**config.mk**
```make
export PLATFORM = asap7
export DESIGN_NAME = addsub_serial
export DESIGN_NICKNAME = d
export VERILOG_FILES = /design/src/rtl/addsub_pkg.sv /design/src/rtl/full_adder.sv /design/src/rtl/addsub_serial.sv
export SDC_FILE = /design/constraint.sdc
export NUM_CORES = 1
export LEC_CHECK = 0
export BUFFER_PORTS_ARGS = -buffer_cell BUFx2_ASAP7_75t_R
export CAP_MARGIN = 5
export CORE_UTILIZATION = 45
export CORNER = TC
export CTS_CLUSTER_DIAMETER = 10
export CTS_CLUSTER_SIZE = 25
export DETAILED_ROUTE_END_ITERATION = 16
export PLACE_DENSITY = 0.79
export SETUP_SLACK_MARGIN = 2.0
export SYNTH_ARGS = -nofsm -noshare
export SYNTH_HDL_FRONTEND = slang
export SYNTH_HIERARCHICAL = 1
export SYNTH_MINIMUM_KEEP_SIZE = 0
export SYNTH_SLANG_ARGS = --single-unit
```
**constraint.sdc**
```tcl
# times in ps, capacitances in fF
create_clock -name clk -period 381 [get_ports clk]
set_input_delay 0 -clock clk [delete_from_list [all_inputs] [get_ports clk]]
set_output_delay 0 -clock clk [all_outputs]
set_load 0.5 [all_outputs]
```
**src/rtl/addsub_pkg.sv**
```systemverilog
// rtl/addsub_pkg.sv - shared types and constants for the serial adder/subtractor
package addsub_pkg;

  typedef enum logic [1:0] {
    IDLE  = 2'd0,
    SHIFT = 2'd1,
    DONE  = 2'd2
  } state_t;

  localparam logic MODE_ADD = 1'b0;
  localparam logic MODE_SUB = 1'b1;

endpackage

```
**src/rtl/full_adder.sv**
```systemverilog
// rtl/full_adder.sv - one-bit full adder cell shared with the parallel unit
module full_adder (
  input  logic a,
  input  logic b,
  input  logic cin,
  output logic sum,
  output logic cout
);

  assign sum  = a ^ b ^ cin;
  assign cout = (a & b) | (cin & (a ^ b));

endmodule

```
**src/rtl/addsub_serial.sv**
```systemverilog
// rtl/addsub_serial.sv - bit-serial LSB-first adder/subtractor with per-stage carry chain
module addsub_serial
  import addsub_pkg::*;
#(
  parameter int WIDTH = 4
) (
  input  logic             clk,
  input  logic             rst_n,
  input  logic             start,
  input  logic [WIDTH-1:0] a,
  input  logic [WIDTH-1:0] b,
  input  logic             m,
  output logic             busy,
  output logic             done,
  output logic [WIDTH-1:0] s,
  output logic [WIDTH-1:0] c,
  output logic             ovf
);

  // Counter only needs to reach WIDTH; WIDTH must be at least 2 so c[WIDTH-2] exists.
  localparam int CW = $clog2(WIDTH + 1);

  state_t           state;
  state_t           state_nxt;
  logic [WIDTH-1:0] op_a;
  logic [WIDTH-1:0] op_b;
  logic             carry;
  logic [CW-1:0]    count;
  logic             fa_sum;
  logic             fa_cout;
  logic             accept;
  logic             last_bit;

  // A new operation is taken only when no bits are in flight.
  assign accept   = start && ((state == IDLE) || (state == DONE));
  assign last_bit = (count == CW'(WIDTH - 1));

  full_adder u_fa (
    .a    (op_a[0]),
    .b    (op_b[0]),
    .cin  (carry),
    .sum  (fa_sum),
    .cout (fa_cout)
  );

  // State register; reset discards any in-flight operation.
  always_ff @(posedge clk or negedge rst_n) begin
    if (!rst_n) begin
      state <= IDLE;
    end else begin
      state <= state_nxt;
    end
  end

  // Next-state logic: WIDTH bit-cycles in SHIFT, one cycle in DONE.
  always_comb begin
    state_nxt = state;
    unique case (state)
      IDLE:    if (start) state_nxt = SHIFT;
      SHIFT:   if (last_bit) state_nxt = DONE;
      DONE:    state_nxt = start ? SHIFT : IDLE;
      default: state_nxt = IDLE;
    endcase
  end

  // Handshake outputs decode directly from state, so reset clears them at once.
  always_comb begin
    busy = 1'b0;
    done = 1'b0;
    unique case (state)
      SHIFT:   busy = 1'b1;
      DONE:    done = 1'b1;
      default: ;
    endcase
  end

  // Datapath: load on accept, then one full-adder step per SHIFT cycle.
  always_ff @(posedge clk or negedge rst_n) begin
    if (!rst_n) begin
      op_a  <= '0;
      op_b  <= '0;
      carry <= 1'b0;
      count <= '0;
      s     <= '0;
      c     <= '0;
      ovf   <= 1'b0;
    end else if (accept) begin
      op_a  <= a;
      // Subtract as A + ~B + 1: invert B here, the +1 enters as the initial carry.
      op_b  <= b ^ {WIDTH{m}};
      carry <= (m == MODE_SUB);
      count <= '0;
      s     <= '0;
      c     <= '0;
      ovf   <= 1'b0;
    end else if (state == SHIFT) begin
      for (int i = 0; i < WIDTH; i++) begin
        if (count == CW'(i)) begin
          s[i] <= fa_sum;
          c[i] <= fa_cout;
        end
      end
      carry <= fa_cout;
      op_a  <= op_a >> 1;
      op_b  <= op_b >> 1;
      count <= count + CW'(1);
      if (last_bit) begin
        ovf <= fa_cout ^ c[WIDTH-2];
      end
    end
  end

endmodule

```
==> results by stage, run 1 <==
Run status:
- The flow ran to the end, and the final reports show no timing, DRC or antenna violations.

Detailed routing:
- The detail-routed via count per cell is 5.84.
- After detailed routing, the average wire length per cell comes to 1.45 um.
- The detailed-routing iteration count for the pre-antenna-repair pass is 2.
- The total number of vias is 1350.
- After detailed routing, the number of remaining DRC violations is 0.
- The residual antenna-violating net count after detailed routing is 0.
- In this run, the number of DRC markers left after iteration 0 of detailed routing was 20.
- For this block, the routed nets add up to 336 um of wire.

Setup path:
- Together, buffers and inverters on the worst path number 1.
- For the worst setup path, the data arrival time is 328 ps.
- The type of element launching the critical path is a flip-flop.
- The endpoint identified for the worst register-to-register timing path is op_b[3].
- Among all stages on the critical path, the largest delay is contributed by DFFASRHQNx1.
- The endpoint kind of the worst setup timing path is a flip-flop.
- The slack of the worst reg-to-reg path is 91 ps.
- In this run the worst setup path begins at state[0].
- The worst endpoint required time is 419 ps.
- Along the worst path, the maximum fanout reaches 14.
- The largest single stage delay on the critical path is 103 ps.
- Traced cell by cell, the critical path runs through NAND2x1, OA21x2, AO32x1, BUFx2.
- The beginning of the worst register-to-register path is state[0].
- The kind of cell adding the most delay to the critical path is flip-flops.
- The critical path class is reg2reg.
- The logic depth of the worst register-to-register path is 4.

Pwr:
- The overall power of the completed layout is 371 uW.
- The maximum VDD drop is 3.75 mV.
- Power spread over the standard cell area amounts to 16100 nW/um^2.
- The leakage power of the design is 14.7 nW.

GRT:
- The via count of the first global-routing pass was 1271.
- The total routing usage reported by global routing is 6.54%.
- For this run the aggregate overflow at the end of global routing stands at 0.
- The wire length of the first global-routing pass is 564 um.
- The pin count of the biggest net entering global routing is 24.

STA:
- Setup violations remaining at the end of the flow were counted as 0.
- For the pin with the worst max-slew slack, the measured transition is 114 ps.
- Setup total negative slack on the finished layout was measured at 0 ps.
- The remaining max-slew budget at the tightest pin is 64.3%.
- The clock tree skew after final layout is 4.47 ps.
- Setup repair after global routing left no endpoint under its margin.
- Based on the critical path, the design can be clocked at up to 3450 MHz.
- Counting I/O delays and the setup requirement, the final critical path takes 290 ps.
- The final hold violation count is 0.
- The worst path uses 76.1% of the clock period.
- The max-slew violation count was 0.
- The final hold slack is 4.80 ps.

CTS:
- After clock tree synthesis, the clock-pin slew on the worst setup and hold paths is 39 ps.
- The clock network latency to the later pin of the worst-skew pair is 48 ps.
- Once the clock tree was built, the setup fixing pass inserted 0 buffers.
- The clock tree from TritonCTS is done.
- The cell chosen for the clock root is BUFx2.
- The clock drives 23 sinks.
- The TritonCTS buffer count is 3.
- No sink is reached through more buffers than the 2 on the longest clock path.
- Post-CTS repair changed the size of 0 cells.
- The number of levels the H-tree was split into is 1.

Synthesis:
- After synthesis, flip-flops and latches occupy 49.9% of the total area.
- The average size of a mapped cell is 0.146 sq um.
- Yosys attributes the largest share of cell area to DFFASRHQNx1 50%, AO21x1 6.5%, AND3x1 6.0%, INVx1 4.8%, XOR2x2 2.8%.
- The synthesized design contains 23 register bits.
- The number of different library cells used by synthesis comes to 30.
- The number of instances in the synthesized netlist is 120.
- DFFASRHQNx1 takes more of the synthesized area than any other cell.
- The yosys synthesis warning count is 33.
- The area share of the largest cell type after synthesis is 49.9%.
- The mapped netlist covers 17.5 sq um.

Cells and area:
- The layout overhead on the synthesized area is 32.0%.
- The filler cells instantiated in the layout total 188.
- The core utilization of the finished layout is 63.0%.
- Cells with a size suffix above 1 make up 38.5% of the layout.
- The final antenna diode count is 0.
- The count of nets after finishing is 201.

Min path:
- The sink of the worst hold path is op_a[1].
- The number of stages on the worst hold path is 4.
- The worst hold-check path type is in2reg.
- The launch point of the worst hold path is a[1].

Floorplan:
- The initial utilization of the core area, before any placement, comes to 47.8%.
- The floorplan step defined a die boundary enclosing 67.7 sq um.
- The floorplan has 22 rows.
- Measured along the y axis, the die boundary spans 8.23 um.
- The I/O pin total is 23.
- The core box area is 36.6 sq um.
- In this run the horizontal extent of the chip is 8.23 um.

Placed design:
- The final HPWL from detailed placement is 248 um.
- The congestion estimate from routability-driven global placement came to 0.493.
- The count of port buffers added during placement is 22.

Flow run:
- The tool flagged a number of max-cap violations equal to 0.
[power by group]
part           switching [mW]  total, mW  internal, mW  leakage, nW
clock                  0.0216     0.0407        0.0191        0.512
sequential             0.0274      0.134         0.106         3.77
combinational          0.0986      0.197        0.0981         10.4
total                   0.148      0.371         0.224         14.7
[kinds of logic (layout without fill, tap and decap cells)]
logic type	Yosys count	after routing	synth area share [%]
flip-flops	23	23	49.9
adder cells (fa/ha/maj)	1	1	1.17
AO/OA/AOI/OAI	29	29	17.3
other	1	23	0.250
XOR/XNOR	5	5	4.59
AND/OR/NAND/NOR	34	34	18.4
buffers and inverters	27	72	8.35
[metrics by stage]
step                      setup slack, ps  cell area [sq um]  instances
after floorplan                       146               18.4        142
after global placement                108               21.0        205
after detailed placement              102               21.0        205
after CTS                            94.6               23.1        231
after global routing                 82.8               23.1        231
final                                91.1               23.1        231
[layout by cell type (no fill, tap or decap), drive strengths merged, types with 3 or more instances in the layout]
master and n:
DFFASRHQN 23, BUF 48, AO32 4, XOR2 3
AND2 4, AO21 17, OR3 3, INV 24
TIEHI 23, NAND2 5, OR4 3, AND3 12
[cell usage after synthesis]
cell and count:
DFFASRHQNx1 23, INVx1 19, AO21x1 13, AND3x1 12, AND2x2 4, AO21x2 4, AO32x1 4, INVx3 3
NAND2x1 3, OR3x1 3, OR4x1 3, XOR2x2 3, AND4x1 2, AOI21x1 2, BUFx2 2, INVx2 2
NAND2x2 2, NOR2x1 2, OA211x2 2, XNOR2x2 2, AND5x1 1, AO221x1 1, AOI211x1 1, BUFx6f 1
FAx1 1, OA21x2 1, OAI21x1 1, OR2x2 1, OR5x1 1, TIEHIx1 1
[sequential cells by signal, indices dropped and copies added, names as in the netlist]
signal,flops
c,4
op_a,4
op_b,4
s,4
count,3
state,2
carry,1
ovf,1
[metal layers]
metal  routed length [um]  part of all wire [%]  GRT usage, %
M2                    112                    33          13.8
M3                    175                    52          13.7
M4                     30                   8.9          1.60
M5                     18                   5.4          2.77
M6                      0                     0             0
M7                      0                     0             0
[tightest hold or removal path, cell delays in order]
cell and delay, ps:
BUFx2 15, BUFx2 17, BUFx2 17, AO221x1 25
[worst max-delay path by stage]
stage,end,depth (start not counted)
after global placement,count[1],4
after detailed placement,count[1],4
after CTS,op_b[3],4
after floorplan,s[1],5
after global routing,op_b[3],4
final,op_b[3],4
[area by class of cell]
type	count	area, sq um	share of cell area (%)
Tap cell	44	1.28	5.57
Multi-Input combinational cell	69	7.25	31.4
Inverter	24	1.17	5.06
Clock buffer	4	0.423	1.83
Timing Repair Buffer	44	3.21	13.9
Tie cell	23	1.01	4.36
Sequential cell	23	8.72	37.8
[repair_timing]
action	in CTS	in global routing
hold endpoints to repair	33	0
setup endpoints to repair	0	0
hold buffers	22	0
Note: power is estimated with default switching activity, not from simulation.
==> run 2, diff against run 1 <==
==> constraint.sdc (replaced) <==
# times in ps, capacitances in fF
create_clock -name clk -period 280 [get_ports clk]
set_input_delay 0 -clock clk [delete_from_list [all_inputs] [get_ports clk]]
set_output_delay 0 -clock clk [all_outputs]
set_load 0.5 [all_outputs]
==> run 2 against run 1 <==
  * Clock power up 5.4%
  * Via count up 0.44%
  * Final cell count up 1.3%
  * Hold slack worse by 0.33 ps
  * Non-clock buffer count up 3
  * Critical path depth up 1
  * Critical path type unchanged
==> results by stage, run 2 (synthesized netlist as in run 1, its figures left out) <==
Run status:
- The flow ran to the end, and the final reports show no timing, DRC or antenna violations.

Setup path:
- The end of the worst register-to-register path is s[1].
- The largest fanout of any net on the critical path is 4 (-10).
- The startpoint identified for the worst register-to-register timing path is op_b[0].
- The logic depth of the worst register-to-register path is 5 (+1).
- The endpoint kind of the worst setup timing path is a flip-flop.
- The critical path is of the reg2reg type.
- The worst endpoint required time is 329 ps (-90 ps).
- The arrival time of data at the critical path endpoint was 293 ps (-35 ps).
- The slack of the worst reg-to-reg path is 36 ps (-55 ps).
- The type of element launching the critical path is a flip-flop.

Floorplan:
- The starting utilization of the core area was 47.8% (unchanged).
- The height of the die is 8.23 um (unchanged).
- The number of rows in the core area is 22 (unchanged).
- The core box area is 36.6 sq um (unchanged).
- The area enclosed by the die boundary was 67.7 sq um (unchanged).
- The width of the chip was 8.23 um (unchanged).
- The I/O pin total is 23 (unchanged).

Cells and area:
- The total area of multi-input combinational cells is 7.25 sq um (unchanged).
- The ratio of cells with drive above 1 in the final layout is 39.5% (+0.97 points).
- The final design area excluding fillers is 23.2 sq um (+0.57%).
- From synthesis to final layout, the design area changed by 32.7%.
- The count of filler cells inserted in the layout is 217 (+15%).
- The sequential cell area is 8.72 sq um (unchanged).
- The core utilization of the finished layout came to 63.4% (+0.36 points).
- The leading cell type in the layout, fill and taps excluded is BUFx2.
- In the layout the commonest cells are 48 x BUFx2, 23 x DFFASRHQNx1, 23 x TIEHIx1.
- The count of nets after finishing is 204 (+1.5%).
- The final antenna diode count is 0 (unchanged).

STA:
- The maximum frequency from static timing analysis is 4100 MHz (+19%).
- The total setup violations reported at the end of the flow came to 0 (unchanged).
- The max-slew violation count is 0 (unchanged).
- The clock tree skew after final layout is 4.00 ps (-0.466 ps).
- The accumulated negative setup slack is 0 ps (unchanged).
- The final cycle utilization of the critical path was 87.2% (+11 points).
- The slew at the pin closest to its max-slew limit is 98.7 ps (-15.4 ps).
- Setup repair after global routing left no endpoint under its margin.
- The remaining max-slew budget at the tightest pin is 69.1% (+4.8 points).
- The shortest clock period the worst path allows after layout is 244 ps (-45.8 ps).
- The final hold violation count is 0 (unchanged).

GRT:
- The wire length of the first global-routing pass is 546 um (-3.2%).
- The via count of the first global-routing pass is 1320 (+3.9%).
- The total routing usage reported by global routing is 6.37% (-0.16 points).
- The remaining global-route overflow is 0 (unchanged).
- The pin count of the biggest net entering global routing is 24 (unchanged).

CTS:
- The clock network latency to the later pin of the worst-skew pair was 48 ps (about the same).
- The clock transition at the register clock pins on the worst setup and hold paths after CTS is 38 ps (about the same).
- The clock tree buffer depth is 2 (unchanged).
- The cell chosen for the clock root is BUFx2.
- The number of levels the H-tree was split into came to 1 (unchanged).
- The TritonCTS buffer count was 3 (unchanged).
- The sink count of the clock tree is 23 (unchanged).
- TritonCTS built the clock tree.
- The post-cts gate resize count is 0 (unchanged).
- The count of buffers added by post-CTS timing repair for setup is 0 (unchanged).

Pwr:
- The maximum VDD drop came to 5.12 mV (+37%).
- The power per standard cell area came to 21400 nW/um^2 (+33%).
- The leakage power of the design is 14.9 nW (+1.3%).

Placed design:
- The final HPWL from detailed placement came to 244 um (-1.8%).
- The routability congestion estimate is 0.468 (-5.2%).
- The count of port buffers added during placement is 22 (unchanged).
- The cell area reported after detailed placement is 21.3 sq um (+1.2%).

Detailed routing:
- The residual antenna-violating net count after detailed routing is 0 (unchanged).
- The detailed-routing iteration count for the pre-antenna-repair pass was 2 (unchanged).
- The detail-routed via count per cell is 5.79 (-0.84%).
- The total DRC errors in the routed layout came to 0 (unchanged).
- The average wire per cell in the routed design is 1.45 um (-0.11%).
- The final routed wirelength across all metal layers is 340 um (+1.2%).
- The number of DRC violations after detailed-routing iteration 0 was 41 (+110%).
- The total number of vias is 1356 (+0.44%).

Min path:
- The tightest min-delay check is of the in2async type.

Flow run:
- The number of max-cap violations is 0 (unchanged).
-- run 2: cell count changes in the layout (fill, tap and decap cells not counted), sizes merged --
cell,delta
BUF,+3
-- run 2: worst max-delay path by stage --
| stage | to | from |
|---|---|---|
| 2_1_floorplan | s[1] | op_b[0] |
| 3_3_place_gp | s[1] | op_b[0] |
| 3_5_place_dp | s[1] | op_b[0] |
| 4_1_cts | s[1] | op_b[0] |
| 5_1_grt | s[1] | op_b[0] |
| 6_report | s[1] | op_b[0] |
-- run 2: what timing repair did --
| item | in CTS | in global routing |
|---|---|---|
| endpoints found under the setup margin | 0 | 0 |
| hold endpoints to repair | 33 | 1 |
| hold buffers | 21 | 1 |
-- run 2: through the flow --
step | cells | power, mW | setup WS [ps] | hold WS, ps
4_1_cts | 233 | 0.496 | 35.2 | 0.472
5_1_grt | 234 | 0.515 | 29.2 | 4.24
3_3_place_gp | 208 | 0.443 | 39.9 | 18.7
3_5_place_dp | 208 | 0.447 | 37.3 | 18.4
2_1_floorplan | 142 | 0.399 | 45.0 | -21.2
6_report | 234 | 0.496 | 35.9 | 4.47
-- run 2: report_power, final --
part	total, mW	switching [mW]	leakage, nW	internal [mW]
registers	0.173	0.0284	3.77	0.145
clock network	0.0429	0.0282	0.273	0.0146
logic	0.280	0.141	10.8	0.139
total	0.496	0.198	14.9	0.298
-- run 2: layout make-up --
class / instances / area share [%]
clock buffers: 4 / 1.26
inverters: 24 / 5.03
multi-input cells: 69 / 31.3
flip-flops and latches: 23 / 37.6
well taps: 44 / 5.53
tie cells: 23 / 4.34
repair buffers: 47 / 15.0
-- run 2: worst max-delay path, stage by stage (launching register included) --
cell,delay [ps]
DFFASRHQNx1,67
INVx1,20
FAx1,59
INVx3,16
OR5x1,47
OA211x2,36
-- run 2: layer usage --
layer,GRT usage [%],vias up,routed length [um]
M1,-,519,-
M5,2.90,0,17
M4,1.47,20,28
M3,13.8,88,180
M7,0,-,0
M2,12.8,729,113
M6,0,0,0
==> run 3, diff against run 2 <==
--- a/config.mk
+++ b/config.mk
@@ -7,12 +7,12 @@
 export LEC_CHECK = 0
 export BUFFER_PORTS_ARGS = -buffer_cell BUFx2_ASAP7_75t_R
 export CAP_MARGIN = 5
-export CORE_UTILIZATION = 45
+export CORE_UTILIZATION = 55
 export CORNER = TC
 export CTS_CLUSTER_DIAMETER = 10
 export CTS_CLUSTER_SIZE = 25
 export DETAILED_ROUTE_END_ITERATION = 16
-export PLACE_DENSITY = 0.79
+export PLACE_DENSITY = 0.9
 export SETUP_SLACK_MARGIN = 2.0
 export SYNTH_ARGS = -nofsm -noshare
 export SYNTH_HDL_FRONTEND = slang
==> constraint.sdc (replaced) <==
# times in ps, capacitances in fF
create_clock -name clk -period 278 [get_ports clk]
set_input_delay 0 -clock clk [delete_from_list [all_inputs] [get_ports clk]]
set_output_delay 0 -clock clk [all_outputs]
set_load 0.5 [all_outputs]
==> run 3 against run 2 <==
  * Cell area down 0.31%
  * Combinational power up 2%
  * Critical endpoint is now op_b[3]
  * Register-to-register slack worse by 12 ps
  * Global-route usage up 2.3 points
  * Utilization up 14 points
==> results by stage, run 3 (synthesized netlist as in run 1, its figures left out) <==
Setup path:
- The critical path class is reg2reg.
- The beginning of the worst register-to-register path is state[1].
- The largest fanout of any net on the critical path is 10 (+6).
- The source of the critical timing path is state[1].
- In this run the critical register-to-register path is captured at op_b[3].
- The worst endpoint required time is 313 ps (-16 ps).
- The slack of the worst reg-to-reg path was 24 ps (-12 ps).
- The number of buffers and inverters on the critical path is 2 (unchanged).
- The largest stage delay on the critical path was 107 ps (+40 ps).
- The arrival time of data at the critical path endpoint is 288 ps (-5 ps).
- STA classifies the critical path endpoint as a flip-flop.
- Among cell families on the critical path, the largest total delay comes from flip-flops.
- Traced cell by cell, the critical path runs through INVx1, OA21x2, AO32x1, BUFx2.
- The worst setup path is launched from a flip-flop.
- The logic depth of the worst register-to-register path is 4 (-1).
- The slowest stage of the critical path belongs to the cell DFFASRHQNx1.

STA:
- The final hold violation count is 0 (unchanged).
- The shortest clock period the worst path allows after layout was 254 ps (+9.50 ps).
- The final cycle utilization of the critical path came to 91.2% (+4.0 points).
- The maximum frequency from static timing analysis came to 3940 MHz (-3.7%).
- Setup repair after global routing left no endpoint under its margin.
- The slew at the pin closest to its max-slew limit came to 109 ps (+10.0 ps).
- The max-slew violation count is 0 (unchanged).
- The remaining max-slew budget at the tightest pin is 66.0% (-3.1 points).
- The accumulated negative setup slack came to 0 ps (unchanged).
- The total setup violations reported at the end of the flow came to 0 (unchanged).
- The clock tree skew after final layout was 4.36 ps (+0.355 ps).
- The final hold slack came to 2.95 ps (-1.52 ps).

Detailed routing:
- The residual antenna-violating net count after detailed routing is 0 (unchanged).
- The average wire per cell in the routed design came to 1.67 um (+15%).
- The final routed wirelength across all metal layers is 383 um (+13%).
- The wire length on M3 is 191 um (+6.1%).
- The total DRC errors in the routed layout is 0 (unchanged).
- The wire length on M4 is 46 um (+64%).
- The detail-routed via count per cell was 6.26 (+8.0%).
- The detailed-routing iteration count for the pre-antenna-repair pass is 2 (unchanged).
- The total number of vias is 1433 (+5.7%).
- The M2 wire length is 120 um (+6.2%).
- The number of DRC violations after detailed-routing iteration 0 was 38 (-7.3%).

GRT:
- The remaining global-route overflow is 0 (unchanged).
- The pin count of the biggest net entering global routing is 24 (unchanged).
- The wire length of the first global-routing pass is 619 um (+13%).
- The total routing usage reported by global routing came to 8.63% (+2.3 points).
- The via count of the first global-routing pass is 1293 (-2.0%).

Cells and area:
- Leaving out fill and tap cells, the most frequent cell in the layout is BUFx2.
- The ratio of cells with drive above 1 in the final layout is 39.2% (-0.32 points).
- The top cell types in the final layout, fill and taps aside, are 47 x BUFx2, 23 x DFFASRHQNx1, 23 x TIEHIx1.
- The final cell count without fillers is 229 (-2.1%).
- The layout overhead on the synthesized area is 32.3%.
- The count of nets after finishing is 203 (-0.49%).
- The core utilization of the finished layout is 76.9% (+14 points).
- The count of filler cells inserted in the layout is 140 (-35%).
- The final antenna diode count is 0 (unchanged).

CTS:
- The sink count of the clock tree came to 23 (unchanged).
- The number of levels the H-tree was split into came to 1 (unchanged).
- The clock tree buffer depth came to 2 (unchanged).
- The clock tree from TritonCTS is done.
- The clock transition at the register clock pins on the worst setup and hold paths after CTS is 39 ps (about the same).
- The TritonCTS buffer count was 3 (unchanged).
- The cell chosen for the clock root is BUFx2.
- The clock network latency to the later pin of the worst-skew pair is 50 ps (+2 ps).
- The post-cts gate resize count is 0 (unchanged).

Pwr:
- The share of total power consumed by net switching came to 40.3% (+0.38 points).
- The maximum VDD drop is 12.4 mV (+140%).
- The register share of total power is 34.2% (-0.7 points).
- The clock network fraction of total power is 10.7% (+2.1 points).
- The combinational fraction of design power was 55.0% (-1.4 points).
- The cell internal power dissipation is 310 uW (+4.2%).
- The leakage power of the design is 14.9 nW (+0.36%).
- The switching component of the power is 209 uW (+5.9%).
- The power per standard cell area is 22500 nW/um^2 (+5.2%).

Floorplan:
- The width of the chip is 7.64 um (-7.2%).
- The height of the die is 7.64 um (-7.2%).
- The starting utilization of the core area is 58.2% (+10 points).
- The number of rows in the core area was 20 (-9.1%).
- The I/O pin total is 23 (unchanged).
- The core box area is 30.0 sq um (-18%).
- The area enclosed by the die boundary is 58.3 sq um (-14%).

Placed design:
- The count of port buffers added during placement was 22 (unchanged).
- The final HPWL from detailed placement is 239 um (-1.9%).
- The routability congestion estimate is 0.483 (+3.3%).
- The number of placed instances, taps included is 203 (-2.4%).

Run status:
- The run finished with clean final reports.

Min path:
- The tightest min-delay check is of the in2async type.

Flow run:
- The number of max-cap violations is 0 (unchanged).
## run 3: worst register-to-register path: stages (launching register included)
cell         delay (ps)
DFFASRHQNx1         107
INVx1                41
OA21x2               40
AO32x1               31
BUFx2                19
## run 3: routing by layer
layer / part of all wire, % / track usage, % / vias up
M2: 31 / 17.7 / 748
M7: 0 / 0 / -
M5: 6.5 / 5.19 / 0
M3: 50 / 17.9 / 141
M6: 0 / 0 / 0
M4: 12 / 1.70 / 26
M1: - / - / 518
## run 3: stage by stage
step / cell area [sq um] / power, mW / setup WS (ps)
floorplan: 18.4 / 0.401 / 43.0
global placement: 21.1 / 0.443 / 37.4
detailed placement: 21.1 / 0.450 / 36.3
finish: 23.1 / 0.520 / 24.4
global route: 23.1 / 0.537 / 17.5
CTS: 23.1 / 0.513 / 29.5
## run 3: repair_timing
item	4_1_cts	5_1_grt
endpoints found under the hold margin	34	0
hold buffers	22	0
setup buffers	0	0
## run 3: power by group through the flow
stage	clock (mW)	combinational, mW	sequential [mW]
CTS	0.0565	0.280	0.176
global placement	0	0.265	0.178
floorplan	0	0.228	0.173
global route	0.0594	0.298	0.180
finish	0.0558	0.286	0.178
detailed placement	0	0.270	0.180
## run 3: layout make-up
cell class | count | area [sq um] | area share [%]
Timing Repair Buffer | 46 | 3.38 | 14.6
Inverter | 24 | 1.17 | 5.05
Clock buffer | 4 | 0.423 | 1.83
Sequential cell | 23 | 8.72 | 37.7
Multi-Input combinational cell | 69 | 7.25 | 31.4
Tap cell | 40 | 1.17 | 5.05
Tie cell | 23 | 1.01 | 4.35
## run 3: how the worst max path moves through the flow
stage | to | slack (ps) | cells past startpoint
global placement | s[1] | 37 | 5
CTS | s[1] | 30 | 5
detailed placement | s[1] | 36 | 5
global route | busy | 18 | 3
finish | op_b[3] | 24 | 4
floorplan | s[1] | 43 | 5
